### src/rtl/mmu_req_arbiter_pkg.sv
// Shared definitions for the MMU request arbiter.
//   - arb_state_e : FSM state encoding (also exported on the debug port)
//   - DEF_*       : default parameter values for the arbiter and synchronizer
package mmu_req_arbiter_pkg;

    typedef enum logic [1:0] {
        ST_IDLE      = 2'd0,
        ST_GRANT     = 2'd1,
        ST_LAUNCH    = 2'd2,
        ST_WAIT_FREE = 2'd3
    } arb_state_e;

    localparam int DEF_NUM_REQ     = 4;
    localparam int DEF_ID_W        = 2;
    localparam int DEF_VA_W        = 32;
    localparam int DEF_SYNC_STAGES = 2;
    localparam int DEF_TMO_W       = 8;

endpackage

### src/rtl/mmu_toggle_sync.sv
// Brings the asynchronous 2-phase free toggle into the clk domain.
// Ports:
//   clk, rst   : clock, synchronous active-high reset (flops clear to 0)
//   i_async    : asynchronous toggle input
//   i_ref      : last phase already consumed by the consumer
//   o_level    : synchronized toggle level
//   o_edge     : high while o_level differs from i_ref (an unconsumed edge)
module mmu_toggle_sync #(
    parameter int STAGES = 2
) (
    input  logic clk,
    input  logic rst,
    input  logic i_async,
    input  logic i_ref,
    output logic o_level,
    output logic o_edge
);

    (* ASYNC_REG = "TRUE", dont_touch = "true" *) logic [STAGES-1:0] sync_q;
    logic [STAGES-1:0] sync_d;

    always_comb begin
        sync_d = {sync_q[STAGES-2:0], i_async};
    end

    always_ff @(posedge clk) begin
        if (rst) begin
            sync_q <= '0;
        end else begin
            sync_q <= sync_d;
        end
    end

    assign o_level = sync_q[STAGES-1];
    assign o_edge  = o_level ^ i_ref;

endmodule

### src/rtl/mmu_req_arbiter.sv
// Round-robin arbiter feeding one asynchronous MMU FIFO stage.
// One request is granted at a time, launched with a 2-phase drive toggle and
// bundled data, and the next launch waits for the stage's free toggle.
// Ports:
//   clk, rst      : clock, synchronous active-high reset
//   i_req_valid   : per-requester request (NUM_REQ)
//   i_req_vaddr   : per-requester VA, slice k = [k*VA_W +: VA_W]
//   o_req_ready   : one-hot, one-cycle accept pulse
//   o_drive       : 2-phase launch toggle to the async stage
//   o_vaddr       : bundled VA, stable from grant until the free edge
//   o_req_id      : ID of the in-flight request
//   i_free        : 2-phase free toggle from the async stage (asynchronous)
//   i_tmo_max     : WAIT_FREE timeout limit, 0 disables
//   o_busy        : FSM not in IDLE
//   o_timeout     : sticky, limit reached while waiting for free
//   o_proto_err   : sticky, free edge seen outside WAIT_FREE
//   o_dbg_state   : current FSM state
//
// Handshake: a requester raises i_req_valid[k] with a stable i_req_vaddr slice
// and holds both until o_req_ready[k] pulses; valid may drop in the ready
// cycle. The VA is captured at the decision edge, so the ready pulse only
// acknowledges, it does not sample.
module mmu_req_arbiter
    import mmu_req_arbiter_pkg::*;
#(
    parameter int NUM_REQ     = DEF_NUM_REQ,
    parameter int ID_W        = DEF_ID_W,
    parameter int VA_W        = DEF_VA_W,
    parameter int SYNC_STAGES = DEF_SYNC_STAGES,
    parameter int TMO_W       = DEF_TMO_W
) (
    input  logic                    clk,
    input  logic                    rst,
    input  logic [NUM_REQ-1:0]      i_req_valid,
    input  logic [NUM_REQ*VA_W-1:0] i_req_vaddr,
    output logic [NUM_REQ-1:0]      o_req_ready,
    output logic                    o_drive,
    output logic [VA_W-1:0]         o_vaddr,
    output logic [ID_W-1:0]         o_req_id,
    input  logic                    i_free,
    input  logic [TMO_W-1:0]        i_tmo_max,
    output logic                    o_busy,
    output logic                    o_timeout,
    output logic                    o_proto_err,
    output logic [1:0]              o_dbg_state
);

    arb_state_e          state_q, state_d;
    logic [ID_W-1:0]     rr_ptr_q, rr_ptr_d;
    logic [ID_W-1:0]     id_q, id_d;
    logic [VA_W-1:0]     vaddr_q, vaddr_d;
    logic [NUM_REQ-1:0]  ready_q, ready_d;
    logic                drive_q, drive_d;
    logic                last_free_q, last_free_d;
    logic [TMO_W-1:0]    tmo_cnt_q, tmo_cnt_d;
    logic                timeout_q, timeout_d;
    logic                proto_err_q, proto_err_d;

    logic                free_level;
    logic                free_edge;
    logic                found;
    logic [ID_W-1:0]     win_id;
    logic [ID_W-1:0]     idx_v;

    mmu_toggle_sync #(
        .STAGES (SYNC_STAGES)
    ) u_free_sync (
        .clk     (clk),
        .rst     (rst),
        .i_async (i_free),
        .i_ref   (last_free_q),
        .o_level (free_level),
        .o_edge  (free_edge)
    );

    // Priority scan starting at rr_ptr, wrapping modulo NUM_REQ.
    always_comb begin
        found  = 1'b0;
        win_id = '0;
        idx_v  = '0;
        for (int i = 0; i < NUM_REQ; i++) begin
            idx_v = ID_W'((int'(rr_ptr_q) + i) % NUM_REQ);
            if (!found && i_req_valid[idx_v]) begin
                found  = 1'b1;
                win_id = idx_v;
            end
        end
    end

    always_comb begin
        state_d     = state_q;
        rr_ptr_d    = rr_ptr_q;
        id_d        = id_q;
        vaddr_d     = vaddr_q;
        ready_d     = '0;
        drive_d     = drive_q;
        last_free_d = last_free_q;
        tmo_cnt_d   = tmo_cnt_q;
        timeout_d   = timeout_q;
        proto_err_d = proto_err_q;

        // Every free edge is consumed exactly once, whatever the state; outside
        // WAIT_FREE it can only be a stage protocol violation.
        if (free_edge) begin
            last_free_d = free_level;
            if (state_q != ST_WAIT_FREE) begin
                proto_err_d = 1'b1;
            end
        end

        case (state_q)
            ST_IDLE: begin
                if (found) begin
                    id_d    = win_id;
                    vaddr_d = i_req_vaddr[int'(win_id)*VA_W +: VA_W];
                    ready_d = NUM_REQ'(1) << win_id;
                    state_d = ST_GRANT;
                end
            end
            ST_GRANT: begin
                // Toggle lands one cycle after o_vaddr became valid.
                drive_d = ~drive_q;
                state_d = ST_LAUNCH;
            end
            ST_LAUNCH: begin
                state_d = ST_WAIT_FREE;
            end
            ST_WAIT_FREE: begin
                if (free_edge) begin
                    rr_ptr_d  = (id_q == ID_W'(NUM_REQ - 1)) ? '0 : id_q + 1'b1;
                    tmo_cnt_d = '0;
                    state_d   = ST_IDLE;
                end else begin
                    if (tmo_cnt_q != '1) begin
                        tmo_cnt_d = tmo_cnt_q + 1'b1;
                    end
                    // Flag only; the request stays in flight and is never relaunched.
                    if ((i_tmo_max != '0) && (tmo_cnt_q == i_tmo_max)) begin
                        timeout_d = 1'b1;
                    end
                end
            end
            default: state_d = ST_IDLE;
        endcase
    end

    always_ff @(posedge clk) begin
        if (rst) begin
            state_q     <= ST_IDLE;
            rr_ptr_q    <= '0;
            id_q        <= '0;
            vaddr_q     <= '0;
            ready_q     <= '0;
            drive_q     <= 1'b0;
            last_free_q <= 1'b0;
            tmo_cnt_q   <= '0;
            timeout_q   <= 1'b0;
            proto_err_q <= 1'b0;
        end else begin
            state_q     <= state_d;
            rr_ptr_q    <= rr_ptr_d;
            id_q        <= id_d;
            vaddr_q     <= vaddr_d;
            ready_q     <= ready_d;
            drive_q     <= drive_d;
            last_free_q <= last_free_d;
            tmo_cnt_q   <= tmo_cnt_d;
            timeout_q   <= timeout_d;
            proto_err_q <= proto_err_d;
        end
    end

    assign o_req_ready = ready_q;
    assign o_drive     = drive_q;
    assign o_vaddr     = vaddr_q;
    assign o_req_id    = id_q;
    assign o_busy      = (state_q != ST_IDLE);
    assign o_timeout   = timeout_q;
    assign o_proto_err = proto_err_q;
    assign o_dbg_state = state_q;

endmodule

### config.mk
export PLATFORM = ihp-sg13g2
export DESIGN_NAME = mmu_req_arbiter
export DESIGN_NICKNAME = d
export VERILOG_FILES = /design/src/rtl/mmu_req_arbiter_pkg.sv /design/src/rtl/mmu_toggle_sync.sv /design/src/rtl/mmu_req_arbiter.sv
export SDC_FILE = /design/constraint.sdc
export NUM_CORES = 1
export LEC_CHECK = 0
export BUFFER_PORTS_ARGS = -buffer_cell sg13g2_buf_2
export CORE_MARGIN = 20
export CORE_UTILIZATION = 30
export CTS_CLUSTER_DIAMETER = 200
export DETAILED_ROUTE_END_ITERATION = 7
export SYNTH_ARGS = -nofsm -noshare
export SYNTH_HDL_FRONTEND = slang
export SYNTH_HIERARCHICAL = 1
export SYNTH_SLANG_ARGS = --single-unit
export TNS_END_PERCENT = 10
### constraint.sdc
create_clock -name clk -period 1.1 [get_ports clk]
set_clock_uncertainty 0.05 [all_clocks]
set_input_delay 0.275 -clock clk [delete_from_list [all_inputs] [get_ports clk]]
set_output_delay 0.275 -clock clk [all_outputs]
set_load 0.005 [all_outputs]
==> results.yml, run 1 <==
yosys:
  synth_xor_area_share_pct: 2.99
  yosysUniqueCellTypes: 35
  syn_inst: 348
  synth_seq_area_share_pct: 43.4
  synth_mux_area_share_pct: 13.5
  yosys_register_bits: 56
  synth_compound_area_share_pct: 14.3
  yosys.area_share.simple_pct: 16.1
  synth_comb_area_leader: "simple AND/OR/NAND/NOR gates"
  synth.avg_cell_area_sq_um: 18.2
  syn_area_sq_um: 6320
  ys.warnings.count: 8
sta:
  post-route-period-util_pct: 124
  tightest_slew_ps: 195
  hold_viol: 0
  layout_min_cycle_time_ps: 1370
  max_clock_freq_mhz: 731
  setup_viol: 37
  rsz0062_at_grt: "yes"
  relSlewSlack_pct: 92.2
  worst_slack_ps: -268
  drv_fanout: 0
  report.final.slew_viol_count: 0
route:
  avgRoutedWirePerCell_microns: 26.0
  first_pass_iters: 4
  ant_nets: 0
  drt-initial-drc-count: 146
  vias: 3318
  wl_microns: 17000
  vias_per_cell: 5.07
  drc: 0
clocking:
  cts.sinks: 56
  cts-root-buf: "buf_8"
  path_clk_slew_ps: 30
  cts_made_buffers: 9
  clock_latency_ps: 180
  cts.htree.levels: 3
  cts_tree: "done"
  cts_buffer_depth: 2
power:
  power_leakage_nw: 752
  peakVddDrop_mv: 10.8
  p_per_area_nw_per_um2: 555
cells_and_area:
  final_common_cell: "buf_2"
  area_growth_pct: 45.4
  layoutNonFillerInstCount: 654
  final-seq-area_sq_um: 2750
  nNetsFinal: 799
  stdcell_area_sq_um: 9190
  diodes: 0
  drive_gt1_share_pct: 39.9
  final_cell_mix: "198 x buf_2, 56 x tiehi, 54 x dfrbpq_1"
  num-fill-cells: 1243
  multiInputGateArea_sq_um: 3000
worst_hold_path:
  worstHoldPathType: "in -> reg"
  min_from: "i_free"
grt:
  grt_max_degree: 9
  grt_pass1_wl_microns: 25100
  antenna_found_initial: 0
  grt_overflow_total: 0
  grt_pass1_vias: 3648
  grt_util_all_layers_pct: 6.57
critical_path:
  start_kind: "flop"
  startpoint: "rr_ptr_q[1]"
  required_ps: 1110
  cp_data_arrival_time_ps: 1380
  regToRegStartpoint: "rr_ptr_q[1]"
  cp-end-kind: "flop"
  cp_max_fo: 8
  critPathKind: "reg -> reg"
floorplanning:
  die_x_microns: 185
  rows: 37
  die_y_microns: 185
  ios: 187
  dieArea_sq_um: 34300
  core-area_sq_um: 20200
  initial_core_util_pct: 31.3
  n_tap_cell: 0
run_status:
  violations: "negative setup slack"
  status: "finished with violations"
placed_design:
  gp_congestion: 0.611
  dp.cells: 643
  io_buffers: 186
  dp_hpwl_microns: 14400
  place_area_sq_um: 8790
job:
  cap_violations: 0
[layer usage]
metal	wire (microns)	track usage, %	share of wire, %	vias to the layer above
Metal5	5	0	0.029	-
Metal2	9050	16.0	53	1441
Metal4	186	0	1.1	2
Metal1	-	-	-	1839
Metal3	7740	10.8	46	36
[worst paths after layout]
check,depth (start not counted),endpoint,slack [ps]
worst max-delay path,8,o_vaddr[5],-270
worst min-delay path,2,u_free_sync/sync_q[0],200
worst max register to register,8,o_vaddr[5],-270
worst min register to register,1,u_free_sync/sync_q[1],220
[where the power goes]
| group | internal (mW) | total, mW | switching, mW |
|---|---|---|---|
| clock network | 0.603 | 1.10 | 0.500 |
| logic | 0.578 | 0.976 | 0.397 |
| registers | 2.96 | 3.02 | 0.0540 |
[registers in the layout, summed over array words and instances, names as in the netlist]
| register | count |
|---|---|
| last_free_q | 1 |
| o_vaddr | 32 |
| o_proto_err | 1 |
| o_req_id | 2 |
| u_free_sync/sync_q | 2 |
| tmo_cnt_q | 8 |
| rr_ptr_q | 2 |
| o_dbg_state | 2 |
| o_timeout | 1 |
| o_req_ready | 4 |
| o_drive | 1 |
[worst max-delay path, cell delays in order (launching register included)]
cell      delay (ps)
dfrbpq_2         190
mux2_1           160
a221oi_1         170
buf_4            190
buf_8            100
buf_16            80
mux2_1           150
a22oi_1           90
nand2_1           70
[cells by family (layout without fill, tap and decap cells)]
group	after synthesis	count (layout)
simple gates	116	116
mux	47	47
compound gates	87	87
xor+xnor	13	13
buf+inv	27	279
other cells	2	56
flops	56	56
[cells in the mapped netlist]
| cell | n | share of area (%) |
|---|---|---|
| a21oi_1 | 26 | 3.7 |
| buf_1 | 1 | 0.11 |
| nor2_2 | 1 | 0.17 |
| or2_1 | 1 | 0.14 |
| buf_16 | 6 | 4.3 |
| buf_2 | 1 | 0.14 |
| nor2b_1 | 25 | 3.6 |
| or4_1 | 2 | 0.46 |
| nand3_1 | 4 | 0.57 |
| xor2_1 | 10 | 2.3 |
| nand2b_1 | 7 | 1.0 |
| a221oi_1 | 2 | 0.46 |
| a21oi_2 | 7 | 1.6 |
| nand4_1 | 5 | 0.86 |
| nor4_2 | 1 | 0.34 |
| a22oi_1 | 31 | 5.3 |
| or2_2 | 1 | 0.17 |
| nor3_2 | 1 | 0.26 |
| nand2_1 | 36 | 4.1 |
| xnor2_1 | 3 | 0.69 |
| nor4_1 | 3 | 0.52 |
| and2_1 | 3 | 0.43 |
| buf_8 | 11 | 4.1 |
| nor2_1 | 18 | 2.1 |
| nor3_1 | 4 | 0.57 |
| a21o_1 | 2 | 0.40 |
| mux2_1 | 47 | 14 |
| nand2_2 | 1 | 0.17 |
| nand3b_1 | 1 | 0.20 |
| tiehi | 2 | 0.23 |
| o21ai_1 | 19 | 2.7 |
| nor2b_2 | 2 | 0.40 |
| buf_4 | 1 | 0.23 |
| dfrbpq_1 | 56 | 43 |
| inv_1 | 7 | 0.60 |
[final cells by class]
class / instances / area share (%)
Clock buffer: 9 / 2.31
Inverter: 7 / 0.415
Multi-Input combinational cell: 263 / 32.7
Sequential cell: 56 / 29.9
Tie cell: 56 / 4.42
Timing Repair Buffer: 263 / 30.3
[repair_timing]
action                     CTS  global route
hold endpoints to repair     0             0
setup buffers                1             1
setup endpoints to repair   38            46
gates resized for setup     15            12
pin swaps                    5             5
hold buffers                 0             0
[metrics by stage]
step	hold slack, ps	utilization [%]	total power [mW]	setup TNS (ps)	setup WS [ps]
2_1_floorplan	193	-	3.54	-3840	-125
4_1_cts	187	45.1	5.15	-8470	-293
6_report	200	45.5	5.10	-7640	-268
5_1_grt	178	45.5	5.33	-11900	-369
3_3_place_gp	211	43.5	3.96	-12670	-383
3_5_place_dp	211	43.5	3.99	-13000	-399
(Power assumes the default switching activity.)
==> run 2: changes to the inputs <==
CORE_MARGIN = unset   (was 20)
PLACE_DENSITY = 0.54   (was unset)
==> run 2 against run 1 <==
Net effect:
- the run still ends with negative setup slack unresolved
- register-to-register slack got worse by 20 ps
- first-iteration DRC count increased by 16%
- final area increased by 1.5%
- global-route usage increased by 0.23 points
- die area decreased by 5.3%
- critical endpoint is now o_vaddr[29]
- critical path type unchanged
- largest cell class unchanged
- worst setup slack got worse by 24 ps
- wire length decreased by 3.5%
- count of clock-buffer cells in the layout unchanged
- maximum frequency decreased by 1.7%
==> results.yml, run 2 (synthesis gave the netlist of run 1 again) <==
floorplanning:
  dieArea_sq_um: 32400
  initial_core_util_pct: 30.4
  die_x_microns: 180
  rows: 38
  ios: 187
  core-area_sq_um: 20800
  die_y_microns: 180
  n_tap_cell: 0
power:
  power.share.clock_pct: 21.3
  p_seq_share_pct: 59.0
  combPwrFrac_pct: 19.7
  peakVddDrop_mv: 6.05
  p_int_mw: 4.18
  finalPower_mw: 5.12
  power_leakage_nw: 779
  swShare_pct: 18.4
  p_sw_mw: 0.944
  p_per_area_nw_per_um2: 549
cells_and_area:
  largest_reg_flops: 32
  diodes: 0
  layoutNonFillerInstCount: 659
  final_cell_mix: "205 x buf_2, 56 x tiehi, 54 x dfrbpq_1"
  area_growth_pct: 47.6
  final_common_cell: "buf_2"
  nNetsFinal: 804
  drive_gt1_share_pct: 40.2
route:
  ant_nets: 0
  wl_metal3_microns: 7730
  drt-initial-drc-count: 170
  vias: 3331
  avgRoutedWirePerCell_microns: 24.9
  vias_per_cell: 5.05
  drc: 0
  wl_microns: 16400
  first_pass_iters: 4
  wl_metal4_microns: 173
  route.layer.metal2.wl_microns: 8490
run_status:
  violations: "negative setup slack"
  status: "finished with violations"
job:
  cap_violations: 0
grt:
  grt_max_degree: 9
  antenna_found_initial: 0
  grt_util_all_layers_pct: 6.80
  grt_pass1_vias: 3716
  grt_overflow_total: 0
  grt_pass1_wl_microns: 25100
placed_design:
  io_buffers: 186
  dp.cells: 642
  gp_congestion: 0.590
  dp_hpwl_microns: 13700
sta:
  relSlewSlack_pct: 90.8
  max_clock_freq_mhz: 718
  tns_ps: -8180
  drv_fanout: 0
  post-route-period-util_pct: 127
  fin_hold_ws_ps: 196
  worst_slack_ps: -292
  rsz0062_at_grt: "yes"
  layout_min_cycle_time_ps: 1390
  report.final.slew_viol_count: 0
  hold_viol: 0
  tightest_slew_ps: 232
  setup_viol: 36
worst_hold_path:
  worstHoldPathType: "in -> reg"
  holdPathStages: 2
  min_from: "i_free"
  hold_end: "u_free_sync/sync_q[0]"
critical_path:
  required_ps: 1110
  regToRegStartpoint: "rr_ptr_q[1]"
  cp_max_fo: 8
  r2r_cells: 9
  cp_data_arrival_time_ps: 1410
  critPathKind: "reg -> reg"
  cp-end-kind: "flop"
  start_kind: "flop"
  r2r_slack_ps: -290
  timing.rr.end: "o_vaddr[29]"
clocking:
  cts.htree.levels: 3
  cts_buffer_depth: 2
  cts.sinks: 56
  clock_latency_ps: 180
  cts_tree: "done"
  cts_made_buffers: 9
  cts-root-buf: "buf_8"
  path_clk_slew_ps: 30
-- run 2: changes by cell type in the layout (fill, tap and decap cells not counted), sizes merged --
| cell | previous run | this run |
|---|---|---|
| buf | 272 | 277 |
-- run 2: power by group through the flow --
stage                     clock network, mW  registers, mW  logic, mW
after CTS                              1.15           3.02      0.986
final                                  1.09           3.02       1.01
after global routing                   1.21           3.03       1.10
after global placement                    0           3.04      0.925
after floorplan                           0           3.04      0.494
after detailed placement                  0           3.05      0.937
-- run 2: metal layers --
metal / up-vias / track usage (%) / part of all wire (%)
Metal5: - / 0 / 0
Metal3: 34 / 11.6 / 47
Metal4: 0 / 0 / 1.1
Metal2: 1445 / 16.1 / 52
Metal1: 1852 / - / -
-- run 2: per-stage QoR --
stage	setup slack, ps	util, %	area [sq um]
global route	-383	44.9	9320
detailed placement	-415	42.2	8750
finish	-292	44.9	9320
global placement	-356	42.2	8750
CTS	-294	44.2	9160
floorplan	-125	-	6710
-- run 2: worst max-delay path: stages, from the launching register on --
cell and delay [ps]:
dfrbpq_1 190, mux2_1 160, a221oi_1 220, buf_8 170
buf_16 90, buf_16 70, buf_1 70, mux2_1 180
nand2_2 40, nand2_2 40
-- run 2: cell type report --
class / instances / area [sq um]
clock buffer: 9 / 212
fill: 1285 / 11400
inverter: 7 / 39.9
multi-input combinational: 263 / 3000
sequential: 56 / 2750
tie: 56 / 406
timing repair buffer: 268 / 2920
-- run 2: worst max path at each step --
stage / from / end / slack [ps] / cells past startpoint
floorplan: i_req_valid[0] / o_vaddr[10] / -130 / 7
global placement: i_req_valid[2] / o_vaddr[12] / -360 / 9
detailed placement: i_req_valid[2] / o_vaddr[5] / -420 / 9
CTS: rr_ptr_q[1] / o_vaddr[5] / -290 / 8
global route: rr_ptr_q[1] / o_vaddr[21] / -380 / 8
finish: rr_ptr_q[1] / o_vaddr[29] / -290 / 9
-- run 2: timing repair --
item / CTS / global route
hold endpoints to repair: 0 / 0
hold buffers: 0 / 0
gates resized for setup: 15 / 20
pin swaps: 13 / 14
setup endpoints to repair: 37 / 45
setup buffers: 3 / 5
cloned: 0 / 0
==> run 3: changes to the inputs <==
REMOVE_ABC_BUFFERS = 1   (was unset)
==> run 3 against run 2 <==
Net effect:
- the flow still finishes with violations (negative setup slack)
- combinational power barely moved
- non-clock buffer count is 2 higher
- total power up 0.18%
- final area is 0.16% lower
- clock power about the same
- worst setup slack improved by 63 ps
- via count is 1.5% higher
- wire length grew 3.1%
- register-to-register slack improved by 60 ps
- largest cell class unchanged
- largest power group unchanged
- highest routed layer is now Metal5
==> results.yml, run 3 (synthesis gave the netlist of run 1 again) <==
run_status:
  status: "finished with violations"
  violations: "negative setup slack"
cells_and_area:
  drive_gt1_share_pct: 40.8
  diodes: 0
  layoutNonFillerInstCount: 661
  area_growth_pct: 47.4
  fin_util_pct: 44.9
  nNetsFinal: 806
  largest_reg_flops: 32
  final_common_cell: "buf_2"
  final_cell_mix: "202 x buf_2, 56 x tiehi, 55 x dfrbpq_1"
critical_path:
  crit_family: "buffers and inverters"
  required_ps: 1110
  crit_chain: "mux2_1, a221oi_1, buf_4, buf_16, buf_16, mux2_1, a22oi_1, o21ai_1"
  startpoint: "rr_ptr_q[1]"
  critPathBufInv: 3
  start_kind: "flop"
  critPathKind: "reg -> reg"
  regToRegStartpoint: "rr_ptr_q[1]"
  timing.rr.end: "o_vaddr[3]"
  critPathMaxStageDelay_ps: 190
  cp_max_fo: 7
  r2r_cells: 8
  cp_data_arrival_time_ps: 1340
  cp-end-kind: "flop"
  r2r_slack_ps: -230
  critPathSlowestCell: "dfrbpq_2"
placed_design:
  dp.cells: 648
  dp_hpwl_microns: 14300
  io_buffers: 186
  post-place-ws_ps: -415
  gp_congestion: 0.605
grt:
  grt_max_degree: 9
  grt_overflow_total: 0
  grt_util_all_layers_pct: 6.85
  antenna_found_initial: 0
  grt_pass1_wl_microns: 25100
  grt_pass1_vias: 3707
power:
  p_per_area_nw_per_um2: 551
  power_leakage_nw: 773
  peakVddDrop_mv: 11.3
clocking:
  cts_tree: "done"
  cts_buffer_depth: 2
  cts-root-buf: "buf_8"
  cts.htree.levels: 3
  cts_made_buffers: 9
  path_clk_slew_ps: 30
  cts.sinks: 56
  clock_latency_ps: 180
sta:
  drv_fanout: 0
  rsz0062_at_grt: "yes"
  setup_viol: 36
  worst_slack_ps: -229
  post-route-period-util_pct: 121
  max_clock_freq_mhz: 753
  report.final.slew_viol_count: 0
  tns_ps: -6830
  layout_min_cycle_time_ps: 1330
  tightest_slew_ps: 186
  hold_viol: 0
  relSlewSlack_pct: 92.6
floorplanning:
  die_y_microns: 180
  ios: 187
  n_tap_cell: 0
  rows: 38
  initial_core_util_pct: 30.4
  core-area_sq_um: 20800
  die_x_microns: 180
  dieArea_sq_um: 32400
route:
  drt-initial-drc-count: 123
  wl_microns: 16900
  vias_per_cell: 5.11
  first_pass_iters: 4
  drc: 0
  avgRoutedWirePerCell_microns: 25.6
  vias: 3381
  ant_nets: 0
worst_hold_path:
  hold_end: "u_free_sync/sync_q[0]"
  min_from: "i_free"
  holdPathStages: 2
  worstHoldPathType: "in -> reg"
job:
  cap_violations: 0
## run 3: cell types whose count changed in the layout (fill, tap and decap cells not counted), sizes merged
cell,change
buf,+2
## run 3: final cells by class
class	instances	area (sq um)
clock buffers	9	212
fillers	1312	11400
inverters	7	39.9
multi-input cells	263	3020
flip-flops and latches	56	2750
tie cells	56	406
repair buffers	270	2890
## run 3: repair_timing
item	4_1_cts	5_1_grt
endpoints found under the setup margin	39	46
pin swaps	7	14
setup buffers	1	3
resized for setup	26	15
hold buffers	0	0
## run 3: layer usage
layer,vias to the layer above,routed length [microns],GRT usage [%],part of all wire [%]
Metal5,-,10,0,0.059
Metal4,3,139,0,0.82
Metal3,36,8330,12.3,49
Metal2,1484,8420,15.4,50
Metal1,1858,-,-,-
## run 3: stage by stage
| step | hold slack [ps] | cell area, sq um | power, mW |
|---|---|---|---|
| 2_1_floorplan | 193 | 6150 | 3.52 |
| 3_3_place_gp | 198 | 8750 | 3.97 |
| 3_5_place_dp | 202 | 8750 | 3.98 |
| 4_1_cts | 176 | 9160 | 5.16 |
| 5_1_grt | 177 | 9310 | 5.35 |
| 6_report | 191 | 9310 | 5.13 |
## run 3: where the power goes
| group | internal, mW | switching [mW] |
|---|---|---|
| Sequential | 2.96 | 0.0550 |
| Combinational | 0.604 | 0.408 |
| Clock | 0.603 | 0.495 |
| Total | 4.17 | 0.958 |
## run 3: how the worst max path moves through the flow
stage	end	slack, ps	depth (start not counted)
final	o_vaddr[3]	-230	8
after global routing	o_vaddr[0]	-350	8
after CTS	o_vaddr[3]	-290	8
after detailed placement	o_vaddr[3]	-420	9
after global placement	o_vaddr[0]	-410	9
after floorplan	o_vaddr[0]	-3580	5
